<file path="config.mk">
export PLATFORM = ihp-sg13g2
export DESIGN_NAME = axil_led_regs
export DESIGN_NICKNAME = d
export VERILOG_FILES = /design/src/rtl/axil_led_regs.sv
export SDC_FILE = /design/constraint.sdc
export NUM_CORES = 1
export LEC_CHECK = 0
export ABC_AREA = 1
export BUFFER_PORTS_ARGS = -buffer_cell sg13g2_buf_2
export CAP_MARGIN = 10
export CORE_MARGIN = 25
export CORE_UTILIZATION = 54
export CTS_BUF_LIST = sg13g2_buf_4 sg13g2_buf_8
export CTS_CLUSTER_SIZE = 6
export DETAILED_ROUTE_END_ITERATION = 6
export PLACE_DENSITY = 0.8
export SETUP_SLACK_MARGIN = 0.02
export SLEW_MARGIN = 20
export SYNTH_ARGS = -nofsm -noshare
export SYNTH_HDL_FRONTEND = slang
export SYNTH_SLANG_ARGS = --single-unit
</file>
<file path="constraint.sdc">
create_clock -name axi_aclk -period 2.4 [get_ports axi_aclk]
set_input_delay 0 -clock axi_aclk [delete_from_list [all_inputs] [get_ports axi_aclk]]
set_output_delay 0 -clock axi_aclk [all_outputs]
set_load 0.1 [all_outputs]
</file>
<file path="src/rtl/axil_led_regs.sv">
// AXI4-Lite register block: ID, LEDs, link status, scratch, cycle counter and link-down counter.
// Build option AXIL_LED_HEARTBEAT_EN drives led[7] from CYCLES[26] instead of the LED register.
module axil_led_regs #(
  parameter int          ADDR_W   = 12,
  parameter logic [31:0] ID_VALUE = 32'hA11C_0D13,
  parameter logic [7:0]  LED_RST  = 8'h00
) (
  input  logic              axi_aclk,
  input  logic              axi_aresetn,
  input  logic [ADDR_W-1:0] s_axil_awaddr,
  input  logic              s_axil_awvalid,
  output logic              s_axil_awready,
  input  logic [31:0]       s_axil_wdata,
  input  logic [3:0]        s_axil_wstrb,
  input  logic              s_axil_wvalid,
  output logic              s_axil_wready,
  output logic [1:0]        s_axil_bresp,
  output logic              s_axil_bvalid,
  input  logic              s_axil_bready,
  input  logic [ADDR_W-1:0] s_axil_araddr,
  input  logic              s_axil_arvalid,
  output logic              s_axil_arready,
  output logic [31:0]       s_axil_rdata,
  output logic [1:0]        s_axil_rresp,
  output logic              s_axil_rvalid,
  input  logic              s_axil_rready,
  input  logic              pcie_link_up,
  output logic [7:0]        led
);

  localparam logic [1:0] RESP_OKAY   = 2'b00;
  localparam logic [1:0] RESP_SLVERR = 2'b10;

  logic              aw_held;
  logic              w_held;
  logic [ADDR_W-1:0] awaddr_q;
  logic [31:0]       wdata_q;
  logic [3:0]        wstrb_q;
  logic [7:0]        led_reg;
  logic [31:0]       scratch;
  logic [31:0]       cycles;
  logic [31:0]       linkdn;
  logic              link_q;
  logic              link_seen;

  // Only offsets 0x00-0x14 with nothing set above bit 4 are backed by a register.
  function automatic logic mapped(input logic [ADDR_W-1:0] a);
    return ((a >> 5) == '0) && (a[4:2] <= 3'd5);
  endfunction

  logic [31:0] rd_val;
  always_comb begin
    rd_val = '0;
    if (mapped(s_axil_araddr)) begin
      case (s_axil_araddr[4:2])
        3'd0:    rd_val = ID_VALUE;
        3'd1:    rd_val = {24'b0, led_reg};
        3'd2:    rd_val = {30'b0, link_seen, pcie_link_up};
        3'd3:    rd_val = scratch;
        3'd4:    rd_val = cycles;
        3'd5:    rd_val = linkdn;
        default: rd_val = '0;
      endcase
    end
  end

  logic        do_write;
  logic        wr_map;
  logic [2:0]  wr_idx;
  logic [31:0] wr_old;
  logic [31:0] wr_new;
  logic        link_fall;
  logic        linkdn_clr;

  assign do_write   = aw_held && w_held && !s_axil_bvalid;
  assign wr_map     = mapped(awaddr_q);
  assign wr_idx     = awaddr_q[4:2];
  assign wr_old     = (wr_idx == 3'd1) ? {24'b0, led_reg} : scratch;
  assign link_fall  = link_q && !pcie_link_up;
  assign linkdn_clr = do_write && wr_map && (wr_idx == 3'd5);

  always_comb begin
    wr_new = wr_old;
    for (int i = 0; i < 4; i++) begin
      if (wstrb_q[i]) wr_new[8*i +: 8] = wdata_q[8*i +: 8];
    end
  end

  logic unused_addr_bits;
  assign unused_addr_bits = ^{s_axil_araddr[1:0], awaddr_q[1:0]};

  always_ff @(posedge axi_aclk) begin
    if (!axi_aresetn) begin
      s_axil_awready <= 1'b1;
      s_axil_wready  <= 1'b1;
      s_axil_arready <= 1'b1;
      s_axil_bvalid  <= 1'b0;
      s_axil_bresp   <= RESP_OKAY;
      s_axil_rvalid  <= 1'b0;
      s_axil_rresp   <= RESP_OKAY;
      s_axil_rdata   <= '0;
      aw_held        <= 1'b0;
      w_held         <= 1'b0;
      awaddr_q       <= '0;
      wdata_q        <= '0;
      wstrb_q        <= '0;
      led_reg        <= LED_RST;
      scratch        <= '0;
      cycles         <= '0;
      linkdn         <= '0;
      link_q         <= 1'b0;
      link_seen      <= 1'b0;
    end else begin
      cycles <= cycles + 32'd1;
      link_q <= pcie_link_up;
      if (pcie_link_up) link_seen <= 1'b1;

      // A clear coinciding with a new link-down event keeps that event.
      if (linkdn_clr)                      linkdn <= link_fall ? 32'd1 : 32'd0;
      else if (link_fall && linkdn != '1)  linkdn <= linkdn + 32'd1;

      if (s_axil_awvalid && s_axil_awready) begin
        awaddr_q       <= s_axil_awaddr;
        aw_held        <= 1'b1;
        s_axil_awready <= 1'b0;
      end
      if (s_axil_wvalid && s_axil_wready) begin
        wdata_q       <= s_axil_wdata;
        wstrb_q       <= s_axil_wstrb;
        w_held        <= 1'b1;
        s_axil_wready <= 1'b0;
      end
      if (do_write) begin
        aw_held       <= 1'b0;
        w_held        <= 1'b0;
        s_axil_bvalid <= 1'b1;
        s_axil_bresp  <= wr_map ? RESP_OKAY : RESP_SLVERR;
        if (wr_map && wr_idx == 3'd1) led_reg <= wr_new[7:0];
        if (wr_map && wr_idx == 3'd3) scratch <= wr_new;
      end
      if (s_axil_bvalid && s_axil_bready) begin
        s_axil_bvalid  <= 1'b0;
        s_axil_awready <= 1'b1;
        s_axil_wready  <= 1'b1;
      end

      if (s_axil_arvalid && s_axil_arready) begin
        s_axil_rdata   <= rd_val;
        s_axil_rresp   <= mapped(s_axil_araddr) ? RESP_OKAY : RESP_SLVERR;
        s_axil_rvalid  <= 1'b1;
        s_axil_arready <= 1'b0;
      end
      if (s_axil_rvalid && s_axil_rready) begin
        s_axil_rvalid  <= 1'b0;
        s_axil_arready <= 1'b1;
      end
    end
  end

`ifdef AXIL_LED_HEARTBEAT_EN
  assign led = {cycles[26], led_reg[6:0]};
`else
  assign led = led_reg;
`endif

endmodule
</file>
; Yosys cells after proc, flatten, opt, wreduce, memory -nomap -nowiden
; Index checks and enable logic that the tools add are counted.
; Widths: inputs -> output; s select.
[word_totals]
register_bits = 197
output_inout_bits = 49
wordCells = 80
[op_classes]
n_addsub = 2
order_cmp = 2
eq_ne = 9
n_mux = 12
bitwise_logic = 1
reduce_logical = 32
[ops]
columns = cell, count
row1 = $pmux 32 s6, 1
row2 = $mux 32, 4
row3 = $add 32x1->32 const B, 2
row4 = $mux 8, 4
row5 = $ne 32x32->1 const B, 1
row6 = $logic_not 12->1, 2
row7 = $logic_and 1x1->1, 15
row8 = $eq 3x2->1 const B, 3
row9 = $eq 3x3->1 const B, 3
row10 = $reduce_and 3->1, 3
row11 = $reduce_bool 2->1, 4
row12 = $eq 3x1->1 const B, 2
row13 = $le 3x3->1 const B, 2
row14 = $reduce_or 2->1, 3
row15 = $mux 2, 2
row16 = $reduce_and 2->1, 2
row17 = $logic_not 3->1, 1
row18 = $logic_not 1->1, 2
row19 = $mux 1, 1
row20 = $not 1->1, 1

; Longest topological paths before layout
; Gate-level depths: netlist of the first run.
[depth]
word_depth = 5
mapped_depth = 33
depth_no_buf = 33

; Worst setup path after synthesis of the first run
; No wires, ideal clock.
[synth_timing]
path_kind = register to register
startpoint = reg cycles[0]
endpoint = reg cycles[31]
setup_ns = 0.118
arrival_time_ns = 2.501
t_required_ns = 2.282
path_slack_ns = -0.219
stages_incl_launch_ff = 34
path_cell_list = dfrbpq_1 -> nand2_2 -> nor2b_1 -> nand2_2 -> nor2b_1 -> nand2_2 -> nor2b_1 -> nand2_2 -> nor2b_2 -> nand2_2 -> nor2b_2 -> nand2_2 -> nor2b_2 -> nand2_2 -> nor2b_2 -> nand2_2 -> nor2b_2 -> nand2_2 -> nor2b_2 -> nand2_2 -> nor2b_1 -> nand2_2 -> nor2b_2 -> nand2_2 -> nor2b_2 -> nand2_2 -> nor2b_1 -> nand2_2 -> nor2b_2 -> nand2_2 -> nor2b_1 -> nand2_1 -> nand2_1 -> nor2_1
[synth_between]
elab_chain_cells = 1
[synth_rtl]
columns = element, line_no
row1 = start: declaration, 41  ; logic [31:0] cycles;
row2 = start signal: assignment, 114  ; cycles <= cycles + 32'd1;
row3 = $add 32x1->32, 114
; Every way passes these cells.
; A chain may end at the register's enable or synchronous reset.

; Worst setup path in the final report of the first run
[layout_timing]
startpoint = reg linkdn[1]
endpoint = reg linkdn[13]
[layout_between]
elab_chain_cells = 3
elab_cells_between_ends = 6
classes_between = add/sub: 1 / eq/ne: 1 / mux: 2 / reduce/logical: 2
[layout_rtl]
columns = element, line_no
row1 = start: declaration, 42  ; logic [31:0] linkdn;
row2 = start signal: assignment, 119  ; if (linkdn_clr) linkdn <= link_fall ? 32'd1 : 32'd0;
row3 = start signal: assignment, 120  ; else if (link_fall && linkdn != '1) linkdn <= linkdn + 32'd1;
row4 = $add 32x1->32 or $ne 32x32->1 (tied branches), 120
row5 = $mux 32 or $logic_and 1x1->1 (tied branches), 120
row6 = $mux 32 or $reduce_bool 2->1 (tied branches), -
; Parallel ways exist; a longest one is shown, timed or not. The select of a mux whose other input is x is not followed.

==> results_dict.tcl, run 1 <==
set metrics [dict create \
    dpl_cell_area_um2 20000 \
    clk_pin_slew_worst_paths_ns 0.03 \
    critPathBufInv 2 \
    synth_compound_area_share_pct 16.0 \
    portBuffers 110 \
    cp-end-kind "flop" \
    p_leak_nw 659 \
    whs_ns 0.0350 \
    tightest_slew_ns 0.485 \
    drive_gt1_share_pct 15.6 \
    dp_slack_ns -0.102 \
    drtPass1Iterations 5 \
    fp.dieH_um 229 \
    cts-htree-levels 5 \
    core_um2 31000 \
    worstSetupStartpointType "flop" \
    tritoncts "done" \
    vias_per_cell 5.47 \
    area_growth_pct 30.8 \
    dieArea_um2 52400 \
    clockBufferDepth 3 \
    postRouteAntennaNets 0 \
    grt_pass1_wl_um 56200 \
    finalSetupViolCount 33 \
    final_nets 1684 \
    yosys_warnings 1 \
    clk_latency_ns 0.31 \
    dr.first_iter.drc_count 512 \
    critical-path-slowest-cell "dfrbpq_2" \
    taps 0 \
    synth_area_um2 17300 \
    fin_crit_ns 2.50 \
    stdcell_count 1616 \
    path_cells "nand2_2 -> nor3_2 -> nand4_1 -> nor3_2 -> nand4_1 -> nor3_2 -> nand4_1 -> nor3_2 -> nand4_1 -> nor3_2 -> nand4_1 -> buf_2 -> nor3_2 -> nand4_1 -> nand2_2 -> buf_8 -> nand3_1 -> a21oi_1" \
    synthSimpleGateAreaFrac_pct 20.9 \
    period_share_pct 104 \
    slew_headroom_pct 80.6 \
    rows 46 \
    ys_seq_area_share_pct 54.8 \
    drv_cap 0 \
    p_switching_mw 1.16 \
    worstPathArrival_ns 2.68 \
    numCtsBuffers 49 \
    max_clock_freq_mhz 400 \
    critPathTopFamily "simple AND/OR/NAND/NOR gates" \
    dp.cells 1482 \
    rsz0062_at_grt "true" \
    p_seq_share_pct 61.5 \
    fin_ws_ns -0.102 \
    grt_usage_pct 9.18 \
    synth.distinct_cells 27 \
    io_pins 117 \
    cellPowerDensity_nw_per_um2 321 \
    grt_max_degree 17 \
    clkPwrFrac_pct 32.8 \
    start_util_pct 55.8 \
    final-max-slew-violation-count 0 \
    ys.flop_type "dfrbpq_1" \
    intPower_mw 6.10 \
    synth.avg_cell_area_um2 15.4 \
    final.setup_skew_ns 0.00471 \
    hp-class "in2reg" \
    cp_data_required_time_ns 2.57 \
    stdcell_area_um2 22600 \
    critPathMaxFanout 5 \
    peakVddDrop_mv 8.69 \
    grt_pass1_vias 8800 \
    dp_hpwl_um 27000 \
    insertedDiodeCount 0 \
    critPathKind "reg2reg" \
    fill_cells 1423 \
    vias 8841 \
    max_stage_delay_ns 0.19 \
    die_w_um 229 \
    grt-ovfl-total 0 \
    drc_errors 0 \
    status "finished with violations" \
    syn_inst 1118 \
    synth-seq-cells 193 \
    switching_share_pct 16.0 \
    synth_comb_area_leader "simple AND/OR/NAND/NOR gates" \
    wl_per_cell_um 22.7 \
    violations "max-fanout violations, negative setup slack" \
    cts_sinks 193 \
    pwr-share-comb_pct 5.7 \
    hold_viol 0 \
    synthMuxAreaShare_pct 0 \
    cts-root-buf "buf_8" \
    place_congestion 0.514 \
    antenna_found_initial 0 \
    synth_xor_area_share_pct 0.0841 \
    drt-total-wl_um 36700 \
    drv_fanout 1 \
]
[final timing paths]
kind,from,to,slack [ns],cells past startpoint
min reg2reg,wdata_q[20],scratch[20],0.29,2
max reg2reg,linkdn[1],linkdn[13],-0.10,18
min,axi_aresetn,cycles[11],0.03,3
max,linkdn[1],linkdn[13],-0.10,18
[power by group through the flow]
stage	sequential, mW	combinational (mW)	clock (mW)
after detailed placement	4.50	0.326	0
after global routing	4.47	0.455	2.52
after CTS	4.46	0.385	2.40
after floorplan	4.53	0.201	0
final	4.46	0.413	2.38
after global placement	4.50	0.320	0
[cell type report]
cell class | instances | area (um^2) | share of cell area [%]
timing repair buffer | 323 | 3350 | 14.8
inverter | 118 | 680 | 3.01
clock inverter | 2 | 10.9 | 0.0482
tie | 195 | 1420 | 6.26
multi-input combinational | 736 | 6520 | 28.8
clock buffer | 49 | 1160 | 5.12
sequential | 193 | 9470 | 41.9
[synth_stat cells (all sizes together) (2+ instances only)]
cell type / n / area share [%]
nand3: 52 / 2.7
nand4: 11 / 0.69
o21ai: 111 / 5.8
nor4: 4 / 0.25
buf: 69 / 4.3
a21oi: 165 / 8.7
a21o: 2 / 0.15
dfrbpq: 193 / 55
nand2: 204 / 9.0
and2: 2 / 0.11
inv: 118 / 3.8
nor3: 67 / 3.8
nor2: 76 / 3.2
a22oi: 22 / 1.4
nor2b: 18 / 1.1
[layer usage]
metal	track usage, %	wire length (um)	share of wire [%]	up-vias
Metal1	-	-	-	4672
Metal2	22.5	18900	52	3868
Metal3	14.7	16100	44	299
Metal4	0.346	1680	4.6	2
Metal5	0	1	0.0027	-
[cells in the final DEF, fill, tap and decap left out, types with 15 or more instances in the layout]
cell and n:
o21ai_1 111, buf_1 142, a22oi_1 22, dfrbpq_1 186
buf_8 58, dlygate4sd3_1 54, inv_1 114, nand2_2 31
nor3_1 58, nand3_1 52, nor2_1 72, a21oi_1 161
nand2_1 173, tiehi 193, buf_2 113, nor2b_2 15
[per-stage QoR]
stage	util [%]	power [mW]	setup TNS, ns
after floorplan	-	4.73	-3.51
after global placement	64.6	4.82	-0.0166
after detailed placement	64.6	4.83	-0.132
after CTS	71.6	7.25	-0.00534
after global routing	73.0	7.44	-8.64
final	73.0	7.26	-1.97
[timing repair]
action | in CTS | in global routing
pin swaps | 1 | 12
endpoints found under the setup margin | 34 | 37
setup buffers | 9 | 23
gates resized for setup | 9 | 40
hold buffers | 54 | 0
cloned | 0 | 0
hold endpoints to repair | 54 | 0
[cell families after synthesis]
group,count (synthesis)
AO/OA/AOI/OAI,300
XOR/XNOR,1
buffers and inverters,187
flip-flops,193
other,2
AND/OR/NAND/NOR,435
[tightest hold or removal path, stage by stage]
cell	delay (ns)
buf_2	0.07
inv_1	0.15
nor3_1	0.08
Power figures use the tool's default switching activity.
==> run 2: changes to the inputs <==
CELL_PAD_IN_SITES_DETAIL_PLACEMENT = 1   (was not set)
CELL_PAD_IN_SITES_GLOBAL_PLACEMENT = 1   (was not set)
CORE_UTILIZATION = 43   (was 54)
PLACE_DENSITY = not set   (was 0.8)
PLACE_DENSITY_LB_ADDON = 0.1   (was not set)
SLEW_MARGIN = not set   (was 20)
==> results_dict.tcl, run 2 (synthesized netlist as in run 1, its figures left out) <==
set metrics [dict create \
    core_um2 39200 \
    grt_pass1_vias 9688 \
    power.total_mw 7.29 \
    antenna_found_initial 0 \
    hp-start "axi_aresetn" \
    peakVddDrop_mv 8.14 \
    die_w_um 250 \
    drtPass1Iterations 4 \
    cp_data_required_time_ns 2.57 \
    r2r_start "linkdn[2]" \
    max_clock_freq_mhz 378 \
    dr.first_iter.drc_count 365 \
    wl_per_cell_um 25.1 \
    dr_wl_metal3_um 18700 \
    clk_latency_ns 0.31 \
    stdcell_area_um2 23100 \
    drv_cap 0 \
    worstPathArrival_ns 2.82 \
    cts-htree-levels 5 \
    cts-root-buf "buf_8" \
    taps 0 \
    fin_crit_ns 2.65 \
    grt_pass1_wl_um 65100 \
    tritoncts "done" \
    cts_sinks 193 \
    period_share_pct 110 \
    violations "max-fanout violations, negative setup slack" \
    worstSetupStartpointType "flop" \
    slew_headroom_pct 74.9 \
    final.setup_skew_ns 0.00631 \
    fp.dieH_um 250 \
    clk_pin_slew_worst_paths_ns 0.03 \
    start_util_pct 44.0 \
    rows 52 \
    clockBufferDepth 3 \
    wl_metal4_um 699 \
    dp_hpwl_um 30500 \
    hp-class "in2reg" \
    fill_cells 2689 \
    insertedDiodeCount 0 \
    finalSetupViolCount 37 \
    status "finished with violations" \
    grt-ovfl-total 0 \
    cp-startpoint "linkdn[2]" \
    final_common_cell "tiehi" \
    final_nets 1731 \
    dieArea_um2 62700 \
    tightest_slew_ns 0.628 \
    hold_viol 0 \
    final-max-slew-violation-count 0 \
    drive_gt1_share_pct 16.3 \
    drt-total-wl_um 41600 \
    critPathMaxFanout 7 \
    wl_metal2_um 22300 \
    critPathKind "reg2reg" \
    cellPowerDensity_nw_per_um2 316 \
    grt_usage_pct 8.83 \
    final_cell_mix "193 x tiehi, 188 x dfrbpq_1, 181 x buf_1" \
    vias 8870 \
    fin_util_pct 58.9 \
    numCtsBuffers 49 \
    postRouteAntennaNets 0 \
    io_pins 117 \
    cp-end-kind "flop" \
    fin_ws_ns -0.247 \
    grt_max_degree 17 \
    vias_per_cell 5.34 \
    rsz0062_at_grt "true" \
    portBuffers 110 \
    place_congestion 0.515 \
    dpl_cell_area_um2 20100 \
    p_leak_nw 969 \
    drv_fanout 1 \
    area_growth_pct 33.8 \
    drc_errors 0 \
]
## run 2: changes by cell type in the layout (fill, tap and decap cells not counted), sizes merged
| cell | change |
|---|---|
| buf | +45 |
| dlygate4sd3 | +2 |
| inv | -1 |
## run 2: cell type report
cell class	count	area [um^2]	share of cell area (%)
inverters	118	677	2.93
repair buffers	370	3780	16.4
multi-input cells	736	6610	28.6
tie cells	195	1420	6.12
clock buffers	49	1160	5.00
flip-flops and latches	193	9460	41.0
clock inverters	1	5.44	0.0236
## run 2: per-layer routing
metal / GRT usage [%] / vias up / share of wire [%]
Metal1: - / 4779 / -
Metal2: 21.6 / 3981 / 54
Metal3: 14.5 / 110 / 45
Metal4: 0 / 0 / 1.7
Metal5: 0 / - / 0
## run 2: per-stage QoR
stage	setup TNS (ns)	hold WS [ns]	setup WS [ns]	cells
3_5_place_dp	-1.35	0.146	-0.0871	1493
2_1_floorplan	-3.51	0.0738	-0.125	1311
3_3_place_gp	-0.0168	0.144	-0.0168	1493
6_report	-6.79	0.0293	-0.247	1662
4_1_cts	-0.461	0.00453	-0.0385	1670
5_1_grt	-16.39	0.0206	-0.484	1662
## run 2: power by group
group | internal [mW] | total [mW] | switching, mW
combinational | 0.160 | 0.423 | 0.263
clock | 1.50 | 2.40 | 0.906
sequential | 4.44 | 4.46 | 0.0210
total | 6.10 | 7.29 | 1.19
## run 2: path summary, 6_finish.rpt
kind | endpoint | slack, ns | cells past startpoint
hold / removal | led[3] | 0.03 | 4
hold reg to reg | awaddr_q[8] | 0.29 | 2
setup reg to reg | linkdn[18] | -0.25 | 20
setup / recovery | linkdn[18] | -0.25 | 20
## run 2: worst max-delay path: stages, from the launching register on
cell,delay (ns)
dfrbpq_1,0.19
inv_2,0.04
nor3_2,0.12
nand4_1,0.18
nor3_2,0.11
nand4_1,0.16
nor3_2,0.11
nand4_1,0.11
buf_2,0.11
nor3_2,0.08
nand4_1,0.15
buf_1,0.12
nor3_2,0.10
nand4_1,0.21
nor3_2,0.14
nand4_1,0.13
nand2_2,0.08
buf_8,0.12
buf_16,0.08
nand3_1,0.08
a21oi_1,0.09
## run 2: what timing repair did
action	in CTS	in global routing
pin swaps	6	14
setup endpoints to repair	35	45
hold endpoints to repair	57	0
resized for setup	23	42
hold buffers	56	0
cloned	0	0
setup buffers	72	20
==> run 3: changes to the inputs <==
HOLD_SLACK_MARGIN = 0.12   (was not set)
==> results_dict.tcl, run 3 (synthesized netlist as in run 1, its figures left out) <==
set metrics [dict create \
    vias 8931 \
    clk_pin_slew_worst_paths_ns 0.03 \
    core_um2 39200 \
    numCtsBuffers 49 \
    dieArea_um2 62700 \
    cts_sinks 193 \
    grt-ovfl-total 0 \
    fill_cells 2674 \
    start_util_pct 44.0 \
    grt_pass1_wl_um 65600 \
    insertedDiodeCount 0 \
    wl_per_cell_um 25.1 \
    violations "max-fanout violations, negative setup slack" \
    cts-htree-levels 5 \
    portBuffers 110 \
    dp_hpwl_um 30500 \
    stdcell_count 1666 \
    final_common_cell "tiehi" \
    io_pins 117 \
    dp.cells 1493 \
    final.setup_skew_ns 0.00617 \
    postRouteAntennaNets 0 \
    fp.dieH_um 250 \
    fin_util_pct 59.1 \
    peakVddDrop_mv 6.51 \
    antenna_found_initial 0 \
    whs_ns 0.151 \
    max_clock_freq_mhz 377 \
    fin_ws_ns -0.255 \
    status "finished with violations" \
    place_congestion 0.515 \
    vias_per_cell 5.36 \
    final-max-slew-violation-count 0 \
    die_w_um 250 \
    drt-total-wl_um 41900 \
    drtPass1Iterations 4 \
    final_cell_mix "193 x tiehi, 188 x dfrbpq_1, 181 x buf_1" \
    power.total_mw 7.30 \
    cts-root-buf "buf_8" \
    grt_max_degree 17 \
    rows 52 \
    critPathKind "reg2reg" \
    drv_cap 0 \
    cellPowerDensity_nw_per_um2 315 \
    critPathMaxFanout 7 \
    slew_headroom_pct 75.2 \
    tritoncts "done" \
    finalSetupViolCount 36 \
    cp-end-kind "flop" \
    drc_errors 0 \
    period_share_pct 111 \
    grt_pass1_vias 9728 \
    final_nets 1735 \
    grt_usage_pct 8.91 \
    taps 0 \
    cp_data_required_time_ns 2.57 \
    dr.first_iter.drc_count 371 \
    clk_latency_ns 0.31 \
    rsz0062_at_grt "true" \
    worstPathArrival_ns 2.83 \
    drv_fanout 1 \
    tightest_slew_ns 0.623 \
    drive_gt1_share_pct 16.1 \
    hold_viol 0 \
    worstSetupStartpointType "flop" \
    hp-class "in2reg" \
    clockBufferDepth 3 \
    fin_crit_ns 2.66 \
    area_growth_pct 34.3 \
    p_leak_nw 967 \
]
[run 3: cell count changes in the layout (fill, tap and decap cells not counted)]
cell           before  now
a21oi_1           155  154
dlygate4sd3_1      56   62
nor3_2             14   13
buf_8              55   56
a21oi_2            10   11
nor3_1             53   54
buf_2             119  116
[run 3: worst paths after layout]
path                                  startpoint               to  slack (ns)  cells past startpoint
worst max-delay path                   linkdn[2]       linkdn[18]       -0.26                     20
worst min-delay path            s_axil_araddr[3]  s_axil_rdata[1]        0.15                      6
worst max register to register         linkdn[2]       linkdn[18]       -0.26                     20
worst min register to register       awaddr_q[8]      awaddr_q[8]        0.29                      2
[run 3: metrics by stage]
| stage | setup TNS [ns] | worst slack, ns | instance area, um^2 |
|---|---|---|---|
| after detailed placement | -1.35 | -0.0871 | 20100 |
| final | -6.99 | -0.255 | 23200 |
| after global routing | -15.82 | -0.477 | 23200 |
| after floorplan | -3.51 | -0.125 | 18700 |
| after global placement | -0.0168 | -0.0168 | 20100 |
| after CTS | -0.461 | -0.0385 | 23000 |
[run 3: cell type report]
type | count | area, um^2 | area share (%)
clock buffer | 49 | 1160 | 4.98
clock inverter | 1 | 5.44 | 0.0235
inverter | 118 | 677 | 2.92
multi-input combinational | 736 | 6610 | 28.5
sequential | 193 | 9460 | 40.8
tie | 195 | 1420 | 6.10
timing repair buffer | 374 | 3880 | 16.7
[run 3: timing repair]
action | CTS | global route
hold buffers | 62 | 0
gates resized for setup | 23 | 42
hold endpoints to repair | 76 | 0
setup buffers | 72 | 20
gates cloned | 0 | 0
pin swaps | 6 | 15
setup endpoints to repair | 35 | 45
[run 3: power by group]
part	total (mW)	switching, mW	internal, mW
clock	2.41	0.912	1.50
sequential	4.46	0.0210	4.44
combinational	0.428	0.264	0.164
total	7.30	1.20	6.10
[run 3: worst max-delay path, cell delays in order, from the launching register on]
cell,delay [ns]
dfrbpq_1,0.19
inv_2,0.04
nor3_2,0.12
nand4_1,0.18
nor3_2,0.11
nand4_1,0.16
nor3_2,0.11
nand4_1,0.11
buf_2,0.11
nor3_2,0.08
nand4_1,0.15
buf_1,0.11
nor3_2,0.10
nand4_1,0.21
nor3_2,0.14
nand4_1,0.13
nand2_2,0.08
buf_8,0.12
buf_16,0.08
nand3_1,0.08
a21oi_1,0.09
[run 3: layer usage]
| layer | wire [um] | part of all wire [%] | vias to the layer above | track usage (%) |
|---|---|---|---|---|
| Metal5 | 30 | 0.072 | - | 0 |
| Metal4 | 673 | 1.6 | 5 | 0.00695 |
| Metal3 | 18600 | 44 | 115 | 14.5 |
| Metal2 | 22500 | 54 | 4023 | 21.9 |
| Metal1 | - | - | 4788 | - |
